--- config.mk ---
export PLATFORM = ihp-sg13g2
export DESIGN_NAME = stack_arb_ctrl
export DESIGN_NICKNAME = d
export VERILOG_FILES = /design/src/rtl/stack_arb_ctrl.sv
export SDC_FILE = /design/constraint.sdc
export NUM_CORES = 1
export LEC_CHECK = 0
export BUFFER_PORTS_ARGS = -buffer_cell sg13g2_buf_2
export CAP_MARGIN = 20
export CORE_MARGIN = 24
export CORE_UTILIZATION = 40
export CTS_CLUSTER_DIAMETER = 80
export CTS_CLUSTER_SIZE = 5
export DETAILED_ROUTE_END_ITERATION = 8
export SLEW_MARGIN = 20
export SYNTH_ARGS = -nofsm -noshare
export SYNTH_HDL_FRONTEND = slang
export SYNTH_SLANG_ARGS = --single-unit
--- constraint.sdc ---
create_clock -name clk -period 2.6 [get_ports clk]
set_input_delay 0.13 -clock clk [delete_from_list [all_inputs] [get_ports clk]]
set_output_delay 0.13 -clock clk [all_outputs]
set_load 0.05 [all_outputs]
--- src/rtl/stack_arb_ctrl.sv ---
`default_nettype none
// ============================================================================
//  Module      : stack_arb_ctrl
//  Description : Sequencing and arbitration controller for an 8x4 stack memory.
//                Two requesters (A, B) issue push/pop requests. At most one
//                operation is granted per cycle, using round-robin between
//                eligible requesters. The block owns the top-of-stack pointer
//                and the full/empty state. It drives the memory's push/pop
//                enables and tags returning pop data with the requester ID.
//  Optional    : define STACK_ARB_CTRL_ERRCNT_EN to add err_cnt, a saturating
//                8-bit count of cycles with an overflow/underflow condition.
//  Ports       : clk, rst_n (sync, active-low)
//                a_push/a_pop/a_data, b_push/b_pop/b_data  - requests
//                a_gnt, b_gnt                               - grants (comb)
//                pushenbl, popenbl, pushdatain, tos         - memory drive
//                stack_full, stack_empty                    - registered status
//                rd_valid, rd_id                            - pop data tag
//                ovf_err, unf_err                           - sticky errors
//                err_cnt                                    - optional counter
//  Revision    : 1.0 - initial release
// ============================================================================
module stack_arb_ctrl #(
    parameter int DEPTH = 8,
    parameter int AW    = 3,
    parameter int DW    = 4
) (
    input  logic          clk,
    input  logic          rst_n,
    input  logic          a_push,
    input  logic          a_pop,
    input  logic [DW-1:0] a_data,
    input  logic          b_push,
    input  logic          b_pop,
    input  logic [DW-1:0] b_data,
    output logic          a_gnt,
    output logic          b_gnt,
    output logic          pushenbl,
    output logic          popenbl,
    output logic [AW-1:0] tos,
    output logic          stack_full,
    output logic          stack_empty,
    output logic [DW-1:0] pushdatain,
    output logic          rd_valid,
    output logic          rd_id,
`ifdef STACK_ARB_CTRL_ERRCNT_EN
    output logic [7:0]    err_cnt,
`endif
    output logic          ovf_err,
    output logic          unf_err
);

    localparam logic [AW:0]   c_full_cnt = (AW+1)'(DEPTH);
    localparam logic [AW:0]   c_last_cnt = (AW+1)'(DEPTH - 1);
    localparam logic [AW:0]   c_cnt_one  = (AW+1)'(1);
    localparam logic [AW-1:0] c_tos_one  = AW'(1);

    logic [AW-1:0] r_tos;
    logic [AW:0]   r_count;
    logic          r_full;
    logic          r_empty;
    logic          r_rr_b;      // 1: B wins the next contention cycle
    logic          r_rd_valid;
    logic          r_rd_id;
    logic          r_ovf;
    logic          r_unf;

    logic w_a_ill, w_b_ill;
    logic w_a_push, w_a_pop, w_b_push, w_b_pop;
    logic w_a_elig, w_b_elig;
    logic w_a_gnt, w_b_gnt;
    logic w_push, w_pop;
    logic w_ovf, w_unf;

    always_comb begin
        // Push and pop together from one requester is treated as no request.
        w_a_ill  = a_push & a_pop;
        w_b_ill  = b_push & b_pop;
        w_a_push = a_push & ~a_pop;
        w_a_pop  = a_pop  & ~a_push;
        w_b_push = b_push & ~b_pop;
        w_b_pop  = b_pop  & ~b_push;

        w_a_elig = (w_a_push & ~r_full) | (w_a_pop & ~r_empty);
        w_b_elig = (w_b_push & ~r_full) | (w_b_pop & ~r_empty);

        // A sole eligible requester wins. Under contention, the pointer decides.
        w_a_gnt  = w_a_elig & (~w_b_elig | ~r_rr_b);
        w_b_gnt  = w_b_elig & (~w_a_elig |  r_rr_b);

        w_push   = (w_a_gnt & w_a_push) | (w_b_gnt & w_b_push);
        w_pop    = (w_a_gnt & w_a_pop)  | (w_b_gnt & w_b_pop);

        // Ineligible requests flag an error even if the other side is granted.
        w_ovf    = w_a_ill | w_b_ill | ((w_a_push | w_b_push) & r_full);
        w_unf    = w_a_ill | w_b_ill | ((w_a_pop  | w_b_pop)  & r_empty);
    end

    always_ff @(posedge clk) begin
        if (!rst_n) begin
            r_tos      <= '0;
            r_count    <= '0;
            r_full     <= 1'b0;
            r_empty    <= 1'b1;
            r_rr_b     <= 1'b0;
            r_rd_valid <= 1'b0;
            r_rd_id    <= 1'b0;
            r_ovf      <= 1'b0;
            r_unf      <= 1'b0;
        end else begin
            if (w_push) begin
                r_empty <= 1'b0;
                // The last push fills the top slot in place; tos stays at DEPTH-1.
                if (r_count == c_last_cnt) begin
                    r_count <= c_full_cnt;
                    r_full  <= 1'b1;
                end else begin
                    r_count <= r_count + c_cnt_one;
                    r_tos   <= r_tos + c_tos_one;
                end
            end else if (w_pop) begin
                // When the stack is full, the memory reads at tos itself, so tos holds.
                if (r_full) begin
                    r_count <= c_last_cnt;
                    r_full  <= 1'b0;
                end else begin
                    r_count <= r_count - c_cnt_one;
                    r_tos   <= r_tos - c_tos_one;
                    r_empty <= (r_count == c_cnt_one);
                end
            end

            if (w_a_gnt | w_b_gnt)
                r_rr_b <= w_a_gnt;

            r_rd_valid <= w_pop;
            if (w_pop)
                r_rd_id <= w_b_gnt;

            r_ovf <= r_ovf | w_ovf;
            r_unf <= r_unf | w_unf;
        end
    end

`ifdef STACK_ARB_CTRL_ERRCNT_EN
    logic [7:0] r_err_cnt;

    always_ff @(posedge clk) begin
        if (!rst_n)
            r_err_cnt <= 8'd0;
        else if ((w_ovf | w_unf) && (r_err_cnt != 8'hFF))
            r_err_cnt <= r_err_cnt + 8'd1;
    end

    assign err_cnt = r_err_cnt;
`endif

    assign a_gnt       = w_a_gnt;
    assign b_gnt       = w_b_gnt;
    assign pushenbl    = w_push;
    assign popenbl     = w_pop;
    assign pushdatain  = w_b_gnt ? b_data : a_data;
    assign tos         = r_tos;
    assign stack_full  = r_full;
    assign stack_empty = r_empty;
    assign rd_valid    = r_rd_valid;
    assign rd_id       = r_rd_id;
    assign ovf_err     = r_ovf;
    assign unf_err     = r_unf;

endmodule
`default_nettype wire

==> results by group, run 1 <==
Status
  – Status: complete, no violations

Power and ir drop
  – P per Cell Area: 254.2 mW/mm^2
  – Flop pwr share: 59.0%
  – VDD IR max: 2529 uV
  – Leakage: 137.8 nW
  – Combinational power share: 28.9%
  – Sw Ratio: 28.60%
  – Clock share of power: 12.1%
  – Internal power: 0.4016 mW
  – Sw power: 0.1609 mW

Setup path
  – R2r setup slk: 1.34 ns
  – Crit path buffers/inverters: 2
  – R2R Path Start: stack_empty$_SDFFE_PN1P_
  – Instance count on the critical path: 6
  – Cell family with the largest share of critical-path delay: buffers and inverters
  – Crit end category: primary output
  – Worst r2r dst: r_count[2]$_SDFFE_PN0P_
  – WS Path Type: reg2out
  – Arrival time worst endpoint: 1.35 ns
  – Max FO, Critical Path: 6
  – Worst path max stage delay: 0.28 ns
  – Crit path from: stack_empty$_SDFFE_PN1P_
  – CP required: 2.47 ns
  – Worst-path cell chain: inv_1 -> a22oi_1 -> nor2_1 -> nor2_2 -> mux2_1 -> buf_2
  – Worst r2r path cells: 6
  – Critical-path top delay cell: dfrbpq_1
  – Crit path to: pushdatain[1]
  – CP startpoint kind: flip-flop

GRT
  – Total track usage: 4.222%
  – Initial antenna violation count: 0
  – First-pass GRT wire length: 6.530 mm
  – Vias in the first global route: 1020
  – Largest net degree at the start of global routing: 9
  – Grt ovf: 0

Synthesis
  – Yosys reg bits: 14
  – Post-Synthesis Cells: 129
  – Main synth FF type: dfrbpq_1
  – Part of the Yosys area used for sequential elements: 37.62%
  – Post-synthesis cell area: 0.001823 sq mm
  – Yosys warns: 1
  – Average cell area after synthesis: 14.14 sq um
  – Synth cell types: 32

Layout
  – Fin area: 0.002214 sq mm
  – Fin nets: 191
  – Syn-to-layout area delta: 21.39%
  – Antenna diodes: 0
  – Final core utilization: 51.26%
  – Share of cells above drive strength 1: 24.00%
  – Commonest non-fill, non-tap cell in the layout: buf_2
  – Most frequent cells in the layout: buf_2 (33), nor2_1 (17), dfrbpq_1 (14), tiehi (14)

STA
  – Max-fanout violation count: 0
  – Minimum clock period: 1.481 ns
  – Final setup TNS: 0 ns
  – Unrepaired setup endpoints after global routing: no
  – Tcrit/Tclk final: 56.95%
  – Hold Violations, Final: 0
  – Fmax: 675.4 MHz
  – Worst-Margin Slew: 0.3625 ns
  – Slew Limit Fails: 0
  – # setup viols final: 0
  – Worst slew margin: 85.54%
  – Worst Skew: 0.002881 ns

Die
  – Well tap count: 0
  – Row count: 17
  – CORE AREA: 0.004318 sq mm
  – Die width: 115.5 um
  – Starting Density: 42.23%
  – IO Pins: 31
  – Die Area: 0.01334 sq mm
  – Die H: 115.5 um

Detailed routing
  – Metal4 routed wirelength: 118 um
  – Top Layer Used: Metal4
  – Drt via density: 5.851
  – Final ANT Viol Nets: 0
  – Drt wl/cell: 22.78 um
  – First DRT Iteration DRCs: 132
  – Via count: 1024
  – DRT Wirelength: 3.986 mm
  – Metal2 WL: 2.036 mm
  – Detail Route Metal3 WL: 1.832 mm
  – DRC Markers: 0
  – Detailed Routing Iterations Pass 1: 4

Clock network
  – Setup Buffers After CTS: 0
  – Latest clock arrival within the worst-skew pair: 0.18 ns
  – Root Buffer: buf_2
  – Hold Buf Count CTS: 0
  – Reg clk slew, reported paths: 0.08 ns
  – CTS max path bufs: 2
  – Sink Count: 14
  – Total CTS buffers: 3
  – Post-cts sizing count: 0
  – H-tree lvl count: 1
  – TritonCTS clock tree: built

Min path
  – Worst hold path type: in2reg

Placed design
  – PortBufs: 30
  – Placed cell area: 0.002186 sq mm
  – Detailed Place HPWL: 3.296 mm
  – RD Place Congestion: 0.5925

Flow run
  – Max-cap violations: 0
-- layout make-up --
type,count,area [sq um]
Sequential cell,14,685.8
Tie cell,14,101.6
Inverter,10,54.43
Clock buffer,3,27.22
Multi-Input combinational cell,100,1043
Fill cell,269,2105
Timing Repair Buffer,34,301.2
-- how the worst min path moves through the flow --
stage / start / end / slack, ns / cells after the start
5_1_grt: rst_n / rd_valid$_SDFF_PN0_ / 0.13 / 2
3_3_place_gp: rd_id$_SDFFE_PN0P_ / rd_id$_SDFFE_PN0P_ / 0.30 / 2
6_report: rst_n / rd_valid$_SDFF_PN0_ / 0.14 / 2
3_5_place_dp: rd_id$_SDFFE_PN0P_ / rd_id$_SDFFE_PN0P_ / 0.30 / 2
4_1_cts: rst_n / rd_valid$_SDFF_PN0_ / 0.13 / 2
2_1_floorplan: rst_n / stack_empty$_SDFFE_PN1P_ / 0.21 / 1
-- Yosys cell counts, drive strengths merged (2+ instances only) --
cell type,count,area [sq um]
inv,10,54.43
o21ai,11,99.79
dfrbpq,14,685.8
nor2b,7,74.39
mux2,6,110.7
nand3,2,18.14
and3,3,38.10
nor2,18,134.3
a22oi,7,75.94
nand3b,2,25.40
nor3,3,27.22
xor2,2,29.03
nand2,5,39.92
a21o,3,38.10
nand2b,3,27.22
nor4,3,32.66
and2,3,27.22
a221oi,4,58.06
a21oi,13,128.8
buf,4,32.66
or2,2,19.96
-- state kept, by name, summed over array words and instances, names as in the netlist --
| register | cells |
|---|---|
| ovf_err | 1 |
| r_rr_b | 1 |
| stack_empty | 1 |
| stack_full | 1 |
| unf_err | 1 |
| rd_valid | 1 |
| tos | 3 |
| rd_id | 1 |
| r_count | 4 |
-- layer usage --
metal	track usage, %	vias up
Metal1	-	544
Metal3	6.866	26
Metal2	10.42	454
Metal5	0	-
Metal4	0	0
-- through the flow --
step | worst slack (ns) | std cells | hold WS (ns) | power [mW]
4_1_cts | 1.107 | 175 | 0.1329 | 0.5679
3_3_place_gp | 1.361 | 172 | 0.3024 | 0.5000
3_5_place_dp | 1.331 | 172 | 0.3045 | 0.5023
5_1_grt | 0.9937 | 175 | 0.1312 | 0.5926
6_report | 1.119 | 175 | 0.1389 | 0.5627
2_1_floorplan | 1.143 | 142 | 0.2107 | 0.4553
-- power by group through the flow --
| stage | registers [mW] | logic [mW] | clock network [mW] |
|---|---|---|---|
| after floorplan | 0.359 | 0.0966 | 0 |
| after global placement | 0.338 | 0.162 | 0 |
| after detailed placement | 0.339 | 0.163 | 0 |
| after CTS | 0.332 | 0.164 | 0.0721 |
| after global routing | 0.334 | 0.179 | 0.0796 |
| final | 0.332 | 0.163 | 0.0680 |
-- logic make-up (layout without fill, tap and decap cells) --
| logic type | count (synthesis) | after routing | synth area share (%) |
|---|---|---|---|
| xor+xnor | 3 | 3 | 2.388 |
| simple gates | 53 | 53 | 26.77 |
| mux | 6 | 6 | 6.071 |
| flops | 14 | 14 | 37.62 |
| buf+inv | 14 | 47 | 4.777 |
| compound gates | 38 | 38 | 21.98 |
| other cells | 1 | 14 | 0.3981 |
Note: power is estimated with default switching activity, not from simulation.
==> inputs of run 2 (changes only) <==
Settings changed: ABC_AREA set to 1, PLACE_DENSITY set to 0.67.
Clock period 2.6 ns to 1.3 ns, I/O delays scaled along.
==> run 2 against run 1 <==
  * Synthesized cell count is 9.3% lower
  * Critical path depth increased by 4
  * Synthesized area shrank 11%
  * Global-route usage shrank 0.34 points
  * Die area shrank 6.5%
  * First-iteration DRC count decreased by 81%
  * Highest routed layer unchanged
  * Critical path type unchanged
  * Combinational power rose by 99%
  * Largest cell class unchanged
  * Routed wire length decreased by 14%
  * Register-to-register slack worse by 1.2 ns
  * Core utilization increased by 2.7 points
==> results by group, run 2 <==
Clock network
  – Root Buffer: buf_2 (unchanged)
  – CTS max path bufs: 2 (unchanged)
  – H-tree lvl count: 1 (unchanged)
  – Hold Buf Count CTS: 0 (unchanged)
  – TritonCTS clock tree: built (unchanged)
  – Total CTS buffers: 3 (unchanged)
  – Reg clk slew, reported paths: 0.08 ns (about the same)
  – Sink Count: 14 (unchanged)
  – Latest clock arrival within the worst-skew pair: 0.18 ns (about the same)

Die
  – Die H: 111.7 um (was 115.5 um)
  – Starting Density: 42.33% (was 42.23%)
  – Die width: 111.7 um (was 115.5 um)
  – Well tap count: 0 (unchanged)
  – IO Pins: 31 (unchanged)
  – Die Area: 0.01247 sq mm (was 0.01334 sq mm)
  – Row count: 16 (was 17)
  – CORE AREA: 0.003832 sq mm (was 0.004318 sq mm)

STA
  – # setup viols final: 0 (unchanged)
  – Fmax: 834.9 MHz
  – Final setup TNS: 0 ns (unchanged)
  – Slew Limit Fails: 0 (unchanged)
  – Tcrit/Tclk final: 92.14%
  – Unrepaired setup endpoints after global routing: no (unchanged)
  – Worst Skew: 0.006140 ns (was 0.002881 ns)
  – Worst slew margin: 93.40% (was 85.54%)
  – Max-fanout violation count: 0 (unchanged)
  – Minimum clock period: 1.198 ns
  – Hold Violations, Final: 0 (unchanged)
  – Worst-Margin Slew: 0.1656 ns (was 0.3625 ns)

Synthesis
  – Yosys reg bits: 14 (unchanged)
  – Multiplexer area fraction after synthesis: 4.474% (was 6.071%)
  – Largest family of logic cells by synthesized area: simple AND/OR/NAND/NOR gates (unchanged)
  – Cell with the most instances after synthesis: dfrbpq_1 (was nor2_1)
  – Xor and xnor fraction of the mapped netlist area: 2.685% (was 2.388%)
  – Part of the Yosys area used for sequential elements: 42.28% (was 37.62%)
  – Yosys warns: 1 (unchanged)
  – Synth top cells by count: dfrbpq_1 (14), inv_1 (13), nor2_1 (12), o21ai_1 (12) (was nor2_1 (17), dfrbpq_1 (14), a21oi_1 (11), o21ai_1 (11), inv_1 (10))
  – Top cells by area, synth: dfrbpq_1 (42%), o21ai_1 (6.7%), a21oi_1 (5.6%) (was dfrbpq_1 (38%), nor2_1 (6.8%), a21oi_1 (5.5%))
  – Simple-gate area share of the yosys netlist: 27.41% (was 26.77%)
  – Post-synthesis cell area: 0.001622 sq mm (was 0.001823 sq mm)
  – Post-synthesis compound-gate area fraction: 16.55% (was 21.98%)
  – Area share of the largest cell type after synthesis: 42.28% (was 37.62%)
  – Average cell area after synthesis: 13.86 sq um (was 14.14 sq um)
  – Post-Synthesis Cells: 117 (was 129)
  – Synth cell types: 23 (was 32)
  – Main synth FF type: dfrbpq_1 (unchanged)
  – Synth area leader: dfrbpq_1 (unchanged)

Layout
  – Antenna diodes: 0 (unchanged)
  – Area occupied by multi-input gates: 838.3 sq um (was 0.001043 sq mm)
  – Commonest non-fill, non-tap cell in the layout: buf_2 (unchanged)
  – Fin area: 0.002068 sq mm (was 0.002214 sq mm)
  – Share of cells above drive strength 1: 34.34% (was 24.00%)
  – Fin nets: 182 (was 191)
  – FF/Latch Area: 689.5 sq um (was 685.8 sq um)
  – Largest reg by FF count: r_count (unchanged)
  – Fillers: 240 (was 269)
  – Most frequent cells in the layout: buf_2 (32), tiehi (14), nor2_1 (12), o21ai_1 (12), dfrbpq_1 (12) (was buf_2 (33), nor2_1 (17), dfrbpq_1 (14), tiehi (14))
  – Syn-to-layout area delta: 27.52% (was 21.39%)
  – Max reg flops: 4 (unchanged)

Setup path
  – Max FO, Critical Path: 5 (was 6)
  – WS Path Type: reg2out (unchanged)
  – CP startpoint kind: flip-flop (unchanged)
  – Arrival time worst endpoint: 1.13 ns (was 1.35 ns)
  – CP required: 1.24 ns (was 2.47 ns)
  – Crit end category: primary output (unchanged)

GRT
  – Grt ovf: 0 (unchanged)
  – First-pass GRT wire length: 5.335 mm (was 6.530 mm)
  – Initial antenna violation count: 0 (unchanged)
  – Total track usage: 3.882% (was 4.222%)
  – Vias in the first global route: 848 (was 1020)
  – Largest net degree at the start of global routing: 9 (unchanged)

Power and ir drop
  – Clock share of power: 12.0% (was 12.1%)
  – Sw power: 0.3159 mW (was 0.1609 mW)
  – Internal power: 0.7969 mW (was 0.4016 mW)
  – VDD IR max: 3950 uV (was 2529 uV)
  – P per Cell Area: 538.1 mW/mm^2 (was 254.2 mW/mm^2)
  – Sw Ratio: 28.38% (was 28.60%)
  – Leakage: 117.5 nW (was 137.8 nW)
  – Combinational power share: 29.1% (was 28.9%)
  – Flop pwr share: 58.9% (was 59.0%)

Detailed routing
  – Drt wl/cell: 20.58 um (was 22.78 um)
  – DRC Markers: 0 (unchanged)
  – Drt via density: 5.241 (was 5.851)
  – Final ANT Viol Nets: 0 (unchanged)
  – Detailed Routing Iterations Pass 1: 4 (unchanged)
  – First DRT Iteration DRCs: 25 (was 132)
  – Via count: 870 (was 1024)
  – DRT Wirelength: 3.416 mm (was 3.986 mm)

Flow run
  – Max-cap violations: 0 (unchanged)

Status
  – Status: complete, no violations (unchanged)

Placed design
  – Placed cell area: 0.001994 sq mm (was 0.002186 sq mm)
  – RD Place Congestion: 0.5005 (was 0.5925)
  – Detailed Place HPWL: 2.844 mm (was 3.296 mm)
  – PortBufs: 30 (unchanged)

Min path
  – Worst hold path type: in2reg (unchanged)
-- run 2: cell count changes after synthesis, sizes merged, moves of 6 or more --
cell / change
nand2: +10
a22oi: -6
nand3: +6
inv: +6
-- run 2: logic make-up (layout without fill, tap and decap cells) --
logic type | count (synthesis) | in the layout
and+or+nand+nor | 51 | 51
AOI/OAI and AO/OA | 27 | 27
buffers and inverters | 17 | 53
DFF | 14 | 14
muxes | 4 | 4
xor gates and xnor gates | 3 | 3
other | 1 | 14
-- run 2: metal layers --
metal	vias up	track usage, %	routed length [um]
Metal4	0	0	47
Metal2	381	10.01	1879
Metal5	-	0	0
Metal3	8	5.997	1489
Metal1	481	-	-
-- run 2: area by class of cell --
type	count	area share [%]
multi-input combinational	85	40.53
timing repair buffer	34	15.18
inverter	16	4.737
tie	14	4.912
clock buffer	3	1.316
sequential	14	33.33
-- run 2: worst paths after layout --
| path | start | to | slack [ns] | cells after the start |
|---|---|---|---|---|
| max | stack_empty$_SDFFE_PN1P_ | popenbl | 0.10 | 10 |
| min | rst_n | r_count[2]$_SDFFE_PN0P_ | 0.09 | 3 |
| max reg2reg | stack_empty$_SDFFE_PN1P_ | tos[2]$_SDFFE_PN0P_ | 0.12 | 10 |
| min reg2reg | rd_id$_SDFFE_PN0P_ | rd_id$_SDFFE_PN0P_ | 0.33 | 2 |
-- run 2: timing repair --
action	in CTS	in global routing
pin swaps	1	0
setup buffers	1	2
gates resized for setup	2	6
setup endpoints to repair	1	9
-- run 2: stage by stage --
step	power, mW	std cells	util (%)	hold slack, ns	worst slack [ns]
2_1_floorplan	0.8961	130	-	0.1521	0.003514
3_3_place_gp	0.9807	160	52.04	0.2808	0.1139
3_5_place_dp	0.9844	160	52.04	0.2871	0.1234
4_1_cts	1.115	164	53.03	0.08595	0.01458
5_1_grt	1.172	166	53.98	0.09401	0.005033
6_report	1.113	166	53.98	0.09342	0.1022
-- run 2: power by group through the flow --
| stage | Clock, mW | Sequential, mW | Combinational [mW] |
|---|---|---|---|
| finish | 0.134 | 0.655 | 0.324 |
| global route | 0.156 | 0.658 | 0.358 |
| CTS | 0.142 | 0.655 | 0.319 |
| detailed placement | 0 | 0.668 | 0.316 |
| global placement | 0 | 0.667 | 0.313 |
| floorplan | 0 | 0.705 | 0.191 |
-- run 2: critical path, cell delays in order (launching register included) --
cell and delay (ns):
dfrbpq_2 0.21, inv_1 0.05, nand3_1 0.10, nand2_2 0.08, nand2_1 0.08, nand3_1 0.06
nand2_2 0.07, inv_2 0.06, nand2_2 0.07, inv_2 0.05, buf_4 0.12
